[config.mk]
export PLATFORM = ihp-sg13g2
export DESIGN_NAME = fetch_stage
export DESIGN_NICKNAME = d
export VERILOG_FILES = /design/src/rtl/arm_pkg.sv /design/src/rtl/pc_register.sv /design/src/rtl/fetch_stage.sv
export SDC_FILE = /design/constraint.sdc
export NUM_CORES = 1
export LEC_CHECK = 0
export ABC_AREA = 1
export BUFFER_PORTS_ARGS = -buffer_cell sg13g2_buf_2
export CORE_UTILIZATION = 25
export CTS_CLUSTER_SIZE = 7
export DETAILED_ROUTE_END_ITERATION = 12
export GPL_ROUTABILITY_DRIVEN = 0
export PLACE_DENSITY = 0.42
export SYNTH_ARGS = -nofsm -noshare
export SYNTH_HDL_FRONTEND = slang
export SYNTH_SLANG_ARGS = --single-unit
[constraint.sdc]
create_clock -name clk -period 2.6 [get_ports clk]
set_input_delay 0 -clock clk [delete_from_list [all_inputs] [get_ports clk]]
set_output_delay 0 -clock clk [all_outputs]
set_load 0.005 [all_outputs]
[src/rtl/arm_pkg.sv]
// Shared ARM pipeline definitions: widths, the NOP encoding and the IF/ID payload type.
package arm_pkg;

  localparam int unsigned ADDR_W  = 32;
  localparam int unsigned INSTR_W = 32;

  localparam logic [INSTR_W-1:0] NOP_INSTR = 32'h0000_0000;

  typedef struct packed {
    logic               valid;
    logic [ADDR_W-1:0]  pc;
    logic [INSTR_W-1:0] instr;
  } if_id_t;

endpackage

[src/rtl/pc_register.sv]
// Program counter register with synchronous reset and load enable.
module pc_register #(
  parameter int unsigned ADDR_W = 32,
  parameter logic [ADDR_W-1:0] RESET_PC = '0
) (
  input  logic              clk,
  input  logic              rst,
  input  logic              en,
  input  logic [ADDR_W-1:0] pc_next,
  output logic [ADDR_W-1:0] pc
);

  always_ff @(posedge clk) begin
    if (rst) begin
      pc <= RESET_PC;
    end else if (en) begin
      pc <= pc_next;
    end
  end

endmodule

[src/rtl/fetch_stage.sv]
// Instruction-fetch stage: PC, next-PC selection, IF/ID register and fetch/flush counters.
module fetch_stage
  import arm_pkg::*;
#(
  parameter int unsigned ADDR_W  = 32,
  parameter int unsigned INSTR_W = 32,
  parameter logic [ADDR_W-1:0] RESET_PC = '0
) (
  input  logic               clk,
  input  logic               rst,
  input  logic               freeze,
  input  logic               branch_taken,
  input  logic [ADDR_W-1:0]  branch_addr,
  output logic [ADDR_W-1:0]  imem_addr,
  input  logic [INSTR_W-1:0] imem_data,
  output logic [ADDR_W-1:0]  if_id_pc,
  output logic [INSTR_W-1:0] if_id_instr,
  output logic               if_id_valid,
  output logic [31:0]        fetch_count,
  output logic [15:0]        flush_count
);

  logic [ADDR_W-1:0] pc;
  logic [ADDR_W-1:0] pc_plus4;
  logic [ADDR_W-1:0] branch_aligned;
  logic [ADDR_W-1:0] pc_next;
  logic              pc_en;

  assign pc_plus4       = pc + ADDR_W'(4);
  assign branch_aligned = {branch_addr[ADDR_W-1:2], 2'b00};
  assign pc_next        = branch_taken ? branch_aligned : pc_plus4;
  // A taken branch must redirect even while decode is stalling.
  assign pc_en          = ~freeze | branch_taken;

  pc_register #(
    .ADDR_W   (ADDR_W),
    .RESET_PC (RESET_PC)
  ) u_pc_register (
    .clk     (clk),
    .rst     (rst),
    .en      (pc_en),
    .pc_next (pc_next),
    .pc      (pc)
  );

  assign imem_addr = pc;

  always_ff @(posedge clk) begin
    if (rst) begin
      if_id_pc    <= '0;
      if_id_instr <= INSTR_W'(NOP_INSTR);
      if_id_valid <= 1'b0;
      fetch_count <= '0;
      flush_count <= '0;
    end else if (branch_taken) begin
      if_id_pc    <= '0;
      if_id_instr <= INSTR_W'(NOP_INSTR);
      if_id_valid <= 1'b0;
      if (flush_count != 16'hFFFF) begin
        flush_count <= flush_count + 16'd1;
      end
    end else if (!freeze) begin
      if_id_pc    <= pc_plus4;
      if_id_instr <= imem_data;
      if_id_valid <= 1'b1;
      fetch_count <= fetch_count + 32'd1;
    end
  end

endmodule

==> impl_metrics.py, run 1 <==
metrics = {
    "outcome": {
        "status": "complete, but fails checks",
        "failed_checks": "fanout limit",
    },
    "clock_network": {
        "clkSinkCount": 141,
        "cts_buffers": 49,
        "clk_path_buf_depth": 3,
        "clkTransAtPathRegs_ns": 0.03,
        "htree_levels": 5,
        "clk_latency_ns": 0.38,
        "cts-root-buf": "buf_8",
        "cts_resized": 0,
        "cts_tree": "built",
    },
    "cells_and_area": {
        "area_delta_synth_final_pct": 46.29,
        "drive_gt1_share_pct": 23.60,
        "nNetsFinal": 1311,
        "layout_commonest_cell": "buf_2",
        "diodes": 0,
        "final_cell_mix": "buf_2 (206), dfrbpq_1 (141), tiehi (141)",
        "post_layout_nonfiller_instances": 1254,
    },
    "global_routing": {
        "grt_pass1_wl_mm": 46.18,
        "grt_max_degree": 17,
        "first_global_vias": 6633,
        "overflow": 0,
        "grtUsageTotal_pct": 6.136,
        "antenna_found_initial": 0,
    },
    "critical_path": {
        "worstPathCellList": "nand2_2 -> nor3_2 -> nand4_1 -> buf_4 -> nor3_2 -> buf_1 -> nand4_1 -> nor3_1 -> nand4_1 -> nor3_1 -> nand4_1 -> nor3_1 -> nand4_1 -> nand2_1 -> nand2_1 -> a21oi_1",
        "critPathTopFamily": "simple AND/OR/NAND/NOR gates",
        "r2r_start": "u_pc_register.pc[3]",
        "worst-path-buf-inv": 2,
        "worstSetupStartpointType": "register",
        "crit_top_cell": "nand4_1",
        "arrival_ns": 2.52,
        "endpoint_kind": "register",
        "crit_type": "register to register",
        "slowest_delay_ns": 0.23,
        "reg2reg_slack_ns": 0.32,
        "crit_required_ns": 2.84,
        "cp_max_fo": 4,
        "startpoint": "u_pc_register.pc[3]",
        "cp_slowest_cell": "dfrbpq_1",
    },
    "synthesis": {
        "synth-xor-area-share_pct": 2.843,
        "yosysTopAreaCell": "dfrbpq_1",
        "synthMuxAreaShare_pct": 0,
        "ys_warn_count": 1,
        "syn_area_per_cell_um2": 16.16,
        "yosys.area_share.simple_pct": 17.68,
        "ys_top_cells_by_area": "dfrbpq_1 (56%), a21oi_1 (6.8%), o21ai_1 (5.0%)",
        "yosysSeqAreaShare_pct": 56.38,
        "postSynthCellCount": 758,
        "yosysTopAreaCellShare_pct": 56.38,
        "synthesis.area_um2": 12250,
        "ys_ff_latch": 141,
        "synth_comb_area_leader": "simple AND/OR/NAND/NOR gates",
        "ys_types": 35,
        "synth_compound_area_share_pct": 14.67,
    },
    "power": {
        "vdd_drop_max_mv": 3.882,
        "power.density_nw_per_um2": 337.6,
        "p_leak_nw": 2002,
    },
    "timing": {
        "final.setup_skew_ns": 0.02754,
        "whs_ns": 0.01918,
        "rsz0062_at_grt": "no",
        "finalSetupTns_ns": 0,
        "hold_viol_final": 0,
        "slew_viol_final": 0,
        "final.setup.worst_slack_ns": 0.3206,
        "post-route-period-util_pct": 87.67,
        "fmax_mhz": 438.7,
        "setup_viol": 0,
        "fin_crit_ns": 2.279,
        "drv_fanout": 1,
        "worstMarginPinSlew_ns": 0.4230,
        "max_slew_margin_pct": 83.13,
    },
    "die": {
        "ios": 213,
        "die_h_um": 256.4,
        "coreArea_um2": 48410,
        "dieArea_um2": 65730,
        "initial_core_util_pct": 25.31,
        "n_tap_cell": 0,
        "row_count": 58,
        "die_w_um": 256.4,
    },
    "routing": {
        "wl_mm": 30.22,
        "via_per_inst": 4.949,
        "wl_per_cell_um": 24.10,
        "first_pass_iters": 4,
        "ant_nets": 0,
        "metal2Wirelength_mm": 15.86,
        "vias": 6206,
        "drc_errors": 0,
        "dr.max_layer_used": "Metal4",
        "drtIter0Drc": 204,
        "wl_metal3_mm": 14.17,
        "metal4_length_um": 195,
    },
    "job": {
        "maxCapViolCount": 0,
    },
    "placement": {
        "dpl.cell_count": 1119,
        "dp_hpwl_mm": 23.60,
        "pre_cts_ws_ns": 0.1707,
        "portBuffers": 206,
    },
    "min_path": {
        "hold_class": "primary input to register",
        "hold_start": "branch_taken",
    },
}
final timing paths:
kind | depth (start not counted) | end
setup / recovery | 16 | u_pc_register.pc[30]
hold / removal | 4 | fetch_count[0]
setup reg to reg | 16 | u_pc_register.pc[30]
hold reg to reg | 2 | if_id_instr[28]
metal layers:
layer | track usage (%) | vias up
Metal1 | - | 3443
Metal3 | 10.62 | 29
Metal4 | 0.04618 | 0
Metal5 | 0 | -
Metal2 | 14.19 | 2734
power breakdown:
group / switching (mW) / internal [mW]
logic: 0.173 / 0.165
clock network: 0.817 / 1.84
registers: 0.0371 / 3.02
layout make-up:
type	count	area [um2]
Clock inverter	13	70.76
Inverter	112	613.3
Tie cell	145	1052
Clock buffer	49	1504
Sequential cell	141	6907
Timing Repair Buffer	336	3464
Multi-Input combinational cell	458	4313
Fill cell	3162	30480
repair_timing:
action                                  in CTS  in global routing
setup buffers                                0                  2
hold endpoints to repair                    65                  0
hold buffers                                71                  0
endpoints found under the setup margin       0                  1
per-stage QoR:
stage | instance area [um2] | util, % | power, mW
2_1_floorplan | 13290 | - | 3.215
3_3_place_gp | 15170 | 31.33 | 3.357
4_1_cts | 17900 | 36.98 | 6.132
3_5_place_dp | 15170 | 31.33 | 3.355
6_report | 17920 | 37.03 | 6.051
5_1_grt | 17920 | 37.03 | 6.316
cells in the mapped netlist (all sizes together):
master / instances
o21ai: 67
dfrbpq: 141
nor2: 67
tiehi: 1
inv: 112
nand2: 66
xor2: 6
buf: 44
nand3b: 1
nor3: 51
and4: 2
dlygate4sd2: 1
tielo: 1
nand3: 12
or4: 1
nor2b: 21
a21oi: 94
nor4: 1
nand4: 13
xnor2: 18
nand2b: 2
a22oi: 30
and3: 2
and2: 4
flip-flops by register name, summed over array words and instances, names as in the netlist:
signal / cells
u_pc_register.pc: 30
flush_count: 16
if_id_pc: 30
if_id_valid: 1
if_id_instr: 32
fetch_count: 32
cells by family after synthesis:
family / after synthesis
AOI/OAI and AO/OA: 191
xor gates and xnor gates: 24
buffers and inverters: 157
DFF: 141
other: 2
and+or+nand+nor: 243
worst reg2reg max path, delay by kind of cell, from the launching register on:
kind	cells	stage delay, ns
and+or+nand+nor	13	1.65
buffers and inverters	2	0.23
AOI/OAI and AO/OA	1	0.07
DFF	1	0.23
No activity file was read; power rests on OpenSTA's default activity.
==> run 2, diff against run 1 <==
- PLACE_DENSITY: 0.42 -> unset
==> run 2 against run 1 <==
  * The flow still finishes with violations (fanout limit)
  * Total power barely moved
  * Clock-buffer cell count did not move
  * Core utilization rose by 0.15 points
  * Critical path type unchanged
==> impl_metrics.py, run 2 (same netlist as run 1, synthesis figures left out) <==
metrics = {
    "timing": {
        "post-route-period-util_pct": 91.72,
        "rsz0062_at_grt": "no",
        "fin_crit_ns": 2.385,
        "whs_ns": 0.1865,
        "fmax_mhz": 419.3,
        "final.setup_skew_ns": 0.004277,
        "hold_viol_final": 0,
        "worstMarginPinSlew_ns": 0.4908,
        "max_slew_margin_pct": 80.42,
        "final.setup.worst_slack_ns": 0.2153,
        "setup_viol": 0,
        "drv_fanout": 1,
        "slew_viol_final": 0,
    },
    "min_path": {
        "hold_class": "primary input to register",
    },
    "critical_path": {
        "crit_type": "register to register",
        "worstSetupStartpointType": "register",
        "cp_max_fo": 5,
        "endpoint_kind": "register",
        "arrival_ns": 2.62,
        "crit_required_ns": 2.84,
    },
    "die": {
        "dieArea_um2": 65730,
        "n_tap_cell": 0,
        "row_count": 58,
        "ios": 213,
        "die_h_um": 256.4,
        "initial_core_util_pct": 25.31,
        "coreArea_um2": 48410,
        "die_w_um": 256.4,
    },
    "cells_and_area": {
        "reg.largest.list": "fetch_count x32, if_id_instr x32",
        "final_util_pct": 37.17,
        "drive_gt1_share_pct": 23.67,
        "area_delta_synth_final_pct": 46.87,
        "post_layout_nonfiller_instances": 1263,
        "nNetsFinal": 1320,
        "final_cell_mix": "buf_2 (207), tiehi (141), dfrbpq_1 (139)",
        "diodes": 0,
        "layout_commonest_cell": "buf_2",
    },
    "clock_network": {
        "htree_levels": 5,
        "cts_buffers": 49,
        "clkTransAtPathRegs_ns": 0.03,
        "clk_latency_ns": 0.36,
        "cts_tree": "built",
        "cts-root-buf": "buf_8",
        "clk_path_buf_depth": 3,
        "clkSinkCount": 141,
    },
    "routing": {
        "wl_mm": 30.26,
        "via_per_inst": 4.992,
        "drc_errors": 0,
        "drtIter0Drc": 211,
        "ant_nets": 0,
        "vias": 6305,
        "wl_per_cell_um": 23.96,
        "first_pass_iters": 4,
    },
    "global_routing": {
        "overflow": 0,
        "grtUsageTotal_pct": 6.094,
        "grt_pass1_wl_mm": 46.05,
        "first_global_vias": 6672,
        "antenna_found_initial": 0,
        "grt_max_degree": 17,
    },
    "placement": {
        "dp_hpwl_mm": 23.60,
        "portBuffers": 206,
        "dpl.cell_count": 1119,
        "pre_cts_ws_ns": -0.006087,
    },
    "job": {
        "maxCapViolCount": 0,
    },
    "power": {
        "vdd_drop_max_mv": 5.230,
        "power.density_nw_per_um2": 336.0,
        "p_leak_nw": 2003,
        "power_mw": 6.046,
    },
    "outcome": {
        "failed_checks": "fanout limit",
        "status": "complete, but fails checks",
    },
}
-- run 2: repair_timing --
| action | CTS | global route |
|---|---|---|
| hold endpoints to repair | 69 | 0 |
| resized for setup | 0 | 2 |
| hold buffers | 71 | 0 |
| pin swaps | 1 | 5 |
| setup endpoints to repair | 1 | 11 |
| setup buffers | 2 | 9 |
-- run 2: stage by stage --
step	instance area, um2	setup TNS, ns
final	18000	0
after global routing	18000	0
after CTS	17920	0
after detailed placement	15170	-0.006087
after global placement	15170	0
after floorplan	13290	0
-- run 2: cell type report --
class / count / area, um2
Inverter: 112 / 613.3
Tie cell: 145 / 1052
Multi-Input combinational cell: 458 / 4313
Fill cell: 3119 / 30410
Timing Repair Buffer: 345 / 3531
Sequential cell: 141 / 6911
Clock inverter: 13 / 70.76
Clock buffer: 49 / 1504
-- run 2: path summary, 6_finish.rpt --
kind	slack, ns	endpoint	from	cells past startpoint
worst min-delay path	0.19	if_id_instr[27]	imem_data[27]	4
worst min register to register	0.29	if_id_instr[1]	if_id_instr[1]	2
worst max-delay path	0.22	u_pc_register.pc[29]	u_pc_register.pc[2]	20
worst max register to register	0.22	u_pc_register.pc[29]	u_pc_register.pc[2]	20
-- run 2: worst max-delay path, stage by stage, from the launching register on --
cell	delay, ns
dfrbpq_2	0.21
nand2_2	0.08
nor3_2	0.16
nand4_1	0.12
buf_2	0.12
nor3_2	0.15
nand2_2	0.10
nor3_2	0.09
nand2b_2	0.09
nor3_2	0.12
nand2_2	0.08
nor2_2	0.09
nand3_1	0.12
nor2b_2	0.10
nand3_1	0.09
buf_4	0.10
nor3_2	0.14
nand3_1	0.12
nand2_2	0.07
nand2_2	0.05
a21oi_2	0.06
-- run 2: layer usage --
layer / vias up / GRT usage, % / wire length [um] / part of all wire [%]
Metal5: - / 0 / 0 / 0
Metal2: 2785 / 15.23 / 16830 / 56
Metal1: 3453 / - / - / -
Metal4: 0 / 0 / 372 / 1.2
Metal3: 67 / 9.685 / 13050 / 43
-- run 2: report_power, final --
part / total (mW) / switching, mW / internal, mW
registers: 3.06 / 0.0372 / 3.02
clock network: 2.65 / 0.809 / 1.84
logic: 0.342 / 0.177 / 0.165
==> run 3, diff against run 2 <==
- clock period: 2.6 -> 2.37 ns (I/O delays scaled with it)
==> run 3 against run 2 <==
  * The flow still finishes with violations (fanout limit)
  * Clock-buffer cell count did not move
  * Setup slack got worse by 0.043 ns
  * Global-route usage about the same
==> impl_metrics.py, run 3 (same netlist as run 1, synthesis figures left out) <==
metrics = {
    "min_path": {
        "hold_start": "freeze",
        "hold_class": "primary input to register",
        "min_to": "if_id_instr[17]",
        "hold_path_depth": 3,
    },
    "die": {
        "dieArea_um2": 65730,
        "initial_core_util_pct": 25.31,
        "n_tap_cell": 0,
        "ios": 213,
        "die_w_um": 256.4,
        "row_count": 58,
        "die_h_um": 256.4,
        "coreArea_um2": 48410,
    },
    "cells_and_area": {
        "layout_commonest_cell": "buf_2",
        "reg.largest.list": "fetch_count x32, if_id_instr x32",
        "post_layout_nonfiller_instances": 1277,
        "diodes": 0,
        "fillCellCount": 3104,
        "drive_gt1_share_pct": 24.20,
        "area_delta_synth_final_pct": 47.53,
        "final_cell_mix": "buf_2 (210), tiehi (141), dfrbpq_1 (138)",
        "nNetsFinal": 1334,
        "design_area_um2": 18080,
    },
    "placement": {
        "portBuffers": 206,
        "dpl-instance-area_um2": 15240,
        "dpl.cell_count": 1128,
        "dp_hpwl_mm": 23.43,
    },
    "critical_path": {
        "r2r_cells": 19,
        "arrival_ns": 2.44,
        "endpoint_kind": "register",
        "r2r_start": "u_pc_register.pc[3]",
        "reg2reg_slack_ns": 0.17,
        "critPathTopFamily": "simple AND/OR/NAND/NOR gates",
        "worst-path-buf-inv": 2,
        "regToRegEndpoint": "u_pc_register.pc[28]",
        "cp_slowest_cell": "dfrbpq_2",
        "worstSetupStartpointType": "register",
        "cp_max_fo": 3,
        "slowest_delay_ns": 0.19,
        "worstPathCellList": "nand2_2 -> nor3_2 -> nand4_1 -> buf_4 -> nor3_2 -> nand2_2 -> nor3_2 -> nand2b_2 -> nor3_2 -> nand2_2 -> nor2_2 -> nand3_1 -> nor2b_2 -> nand3_1 -> buf_4 -> nor3_2 -> xor2_1 -> nand2_2 -> a21oi_2",
        "crit_type": "register to register",
        "crit_required_ns": 2.61,
        "crit_top_cell": "nor3_2",
    },
    "job": {
        "maxCapViolCount": 0,
    },
    "timing": {
        "slew_viol_final": 0,
        "setup_viol": 0,
        "max_slew_margin_pct": 76.77,
        "fin_crit_ns": 2.198,
        "whs_ns": 0.03068,
        "rsz0062_at_grt": "yes",
        "hold_viol_final": 0,
        "finalSetupTns_ns": 0,
        "worstMarginPinSlew_ns": 0.5825,
        "fmax_mhz": 455.0,
        "final.setup_skew_ns": 0.005971,
        "drv_fanout": 1,
        "post-route-period-util_pct": 92.73,
    },
    "global_routing": {
        "grtUsageTotal_pct": 6.104,
        "overflow": 0,
        "antenna_found_initial": 0,
        "grt_pass1_wl_mm": 46.23,
        "grt_max_degree": 17,
        "first_global_vias": 6628,
    },
    "routing": {
        "drc_errors": 0,
        "wl_per_cell_um": 24.28,
        "drtIter0Drc": 238,
        "wl_mm": 31.00,
        "first_pass_iters": 4,
        "vias": 6420,
        "ant_nets": 0,
        "via_per_inst": 5.027,
    },
    "power": {
        "switching_power_mw": 1.152,
        "power.density_nw_per_um2": 368.5,
        "p_leak_nw": 2000,
        "vdd_drop_max_mv": 5.576,
        "switching_share_pct": 17.30,
        "internal-power_mw": 5.506,
        "pwr-share-seq_pct": 50.3,
        "p_comb_share_pct": 5.7,
        "clkPwrFrac_pct": 44.0,
    },
    "clock_network": {
        "cts_tree": "built",
        "clkSinkCount": 141,
        "htree_levels": 5,
        "clkTransAtPathRegs_ns": 0.03,
        "clk_path_buf_depth": 3,
        "clk_latency_ns": 0.37,
        "cts-root-buf": "buf_8",
        "cts_buffers": 49,
    },
    "outcome": {
        "status": "complete, but fails checks",
        "failed_checks": "fanout limit",
    },
}
[run 3: cell count changes in the layout (fill, tap and decap cells not counted)]
cell and change:
buf_1 +17, dfrbpq_2 +1, nor3_1 -3, nor3_2 +3
dfrbpq_1 -1, buf_2 +3, buf_4 +1, nand2_1 -2
nand2_2 +2, dlygate4sd3_1 -7
[run 3: worst reg2reg max path, stage delays in order (launching register included)]
cell	delay [ns]
dfrbpq_2	0.19
nand2_2	0.08
nor3_2	0.08
nand4_1	0.13
buf_4	0.12
nor3_2	0.10
nand2_2	0.07
nor3_2	0.08
nand2b_2	0.08
nor3_2	0.13
nand2_2	0.09
nor2_2	0.08
nand3_1	0.11
nor2b_2	0.10
nand3_1	0.09
buf_4	0.10
nor3_2	0.13
xor2_1	0.18
nand2_2	0.07
a21oi_2	0.06
[run 3: worst max path at each step]
stage | from | depth (start not counted) | slack (ns) | to
after floorplan | u_pc_register.pc[2] | 17 | 0.21 | u_pc_register.pc[28]
after global placement | u_pc_register.pc[3] | 18 | 0.02 | u_pc_register.pc[29]
after detailed placement | u_pc_register.pc[3] | 17 | -0.02 | u_pc_register.pc[28]
after CTS | u_pc_register.pc[3] | 18 | 0.07 | u_pc_register.pc[28]
after global routing | u_pc_register.pc[3] | 17 | -0.02 | u_pc_register.pc[30]
final | u_pc_register.pc[3] | 19 | 0.17 | u_pc_register.pc[28]
[run 3: final cells by class]
| type | instances | area (um2) | share of cell area [%] |
|---|---|---|---|
| flip-flops and latches | 141 | 6913 | 38.24 |
| multi-input cells | 458 | 4342 | 24.02 |
| repair buffers | 359 | 3582 | 19.81 |
| clock buffers | 49 | 1504 | 8.321 |
| tie cells | 145 | 1052 | 5.822 |
| inverters | 112 | 613.3 | 3.393 |
| clock inverters | 13 | 70.76 | 0.3914 |
[run 3: power groups by stage]
stage	logic, mW	clock network [mW]	registers (mW)
global placement	0.302	0	3.38
detailed placement	0.303	0	3.38
floorplan	0.157	0	3.37
finish	0.377	2.93	3.35
global route	0.420	3.11	3.36
CTS	0.372	3.00	3.35
[run 3: timing repair]
action,4_1_cts,5_1_grt
setup endpoints to repair,4,15
resized for setup,0,9
pin swaps,0,9
setup buffers,1,22
hold endpoints to repair,68,0
hold buffers,64,0
[run 3: stage by stage]
| stage | utilization (%) | setup WS, ns | total power, mW |
|---|---|---|---|
| global placement | 31.48 | 0.02480 | 3.677 |
| finish | 37.34 | 0.1722 | 6.660 |
| floorplan | - | 0.2108 | 3.527 |
| detailed placement | 31.48 | -0.02420 | 3.681 |
| global route | 37.34 | -0.01746 | 6.889 |
| CTS | 36.92 | 0.06589 | 6.718 |
[run 3: routing by layer]
layer	GRT usage (%)	up-vias	wire length [um]	share of wire, %
Metal5	0	-	0	0
Metal4	0	2	491	1.6
Metal3	9.618	83	13190	43
Metal2	15.37	2853	17320	56
Metal1	-	3482	-	-
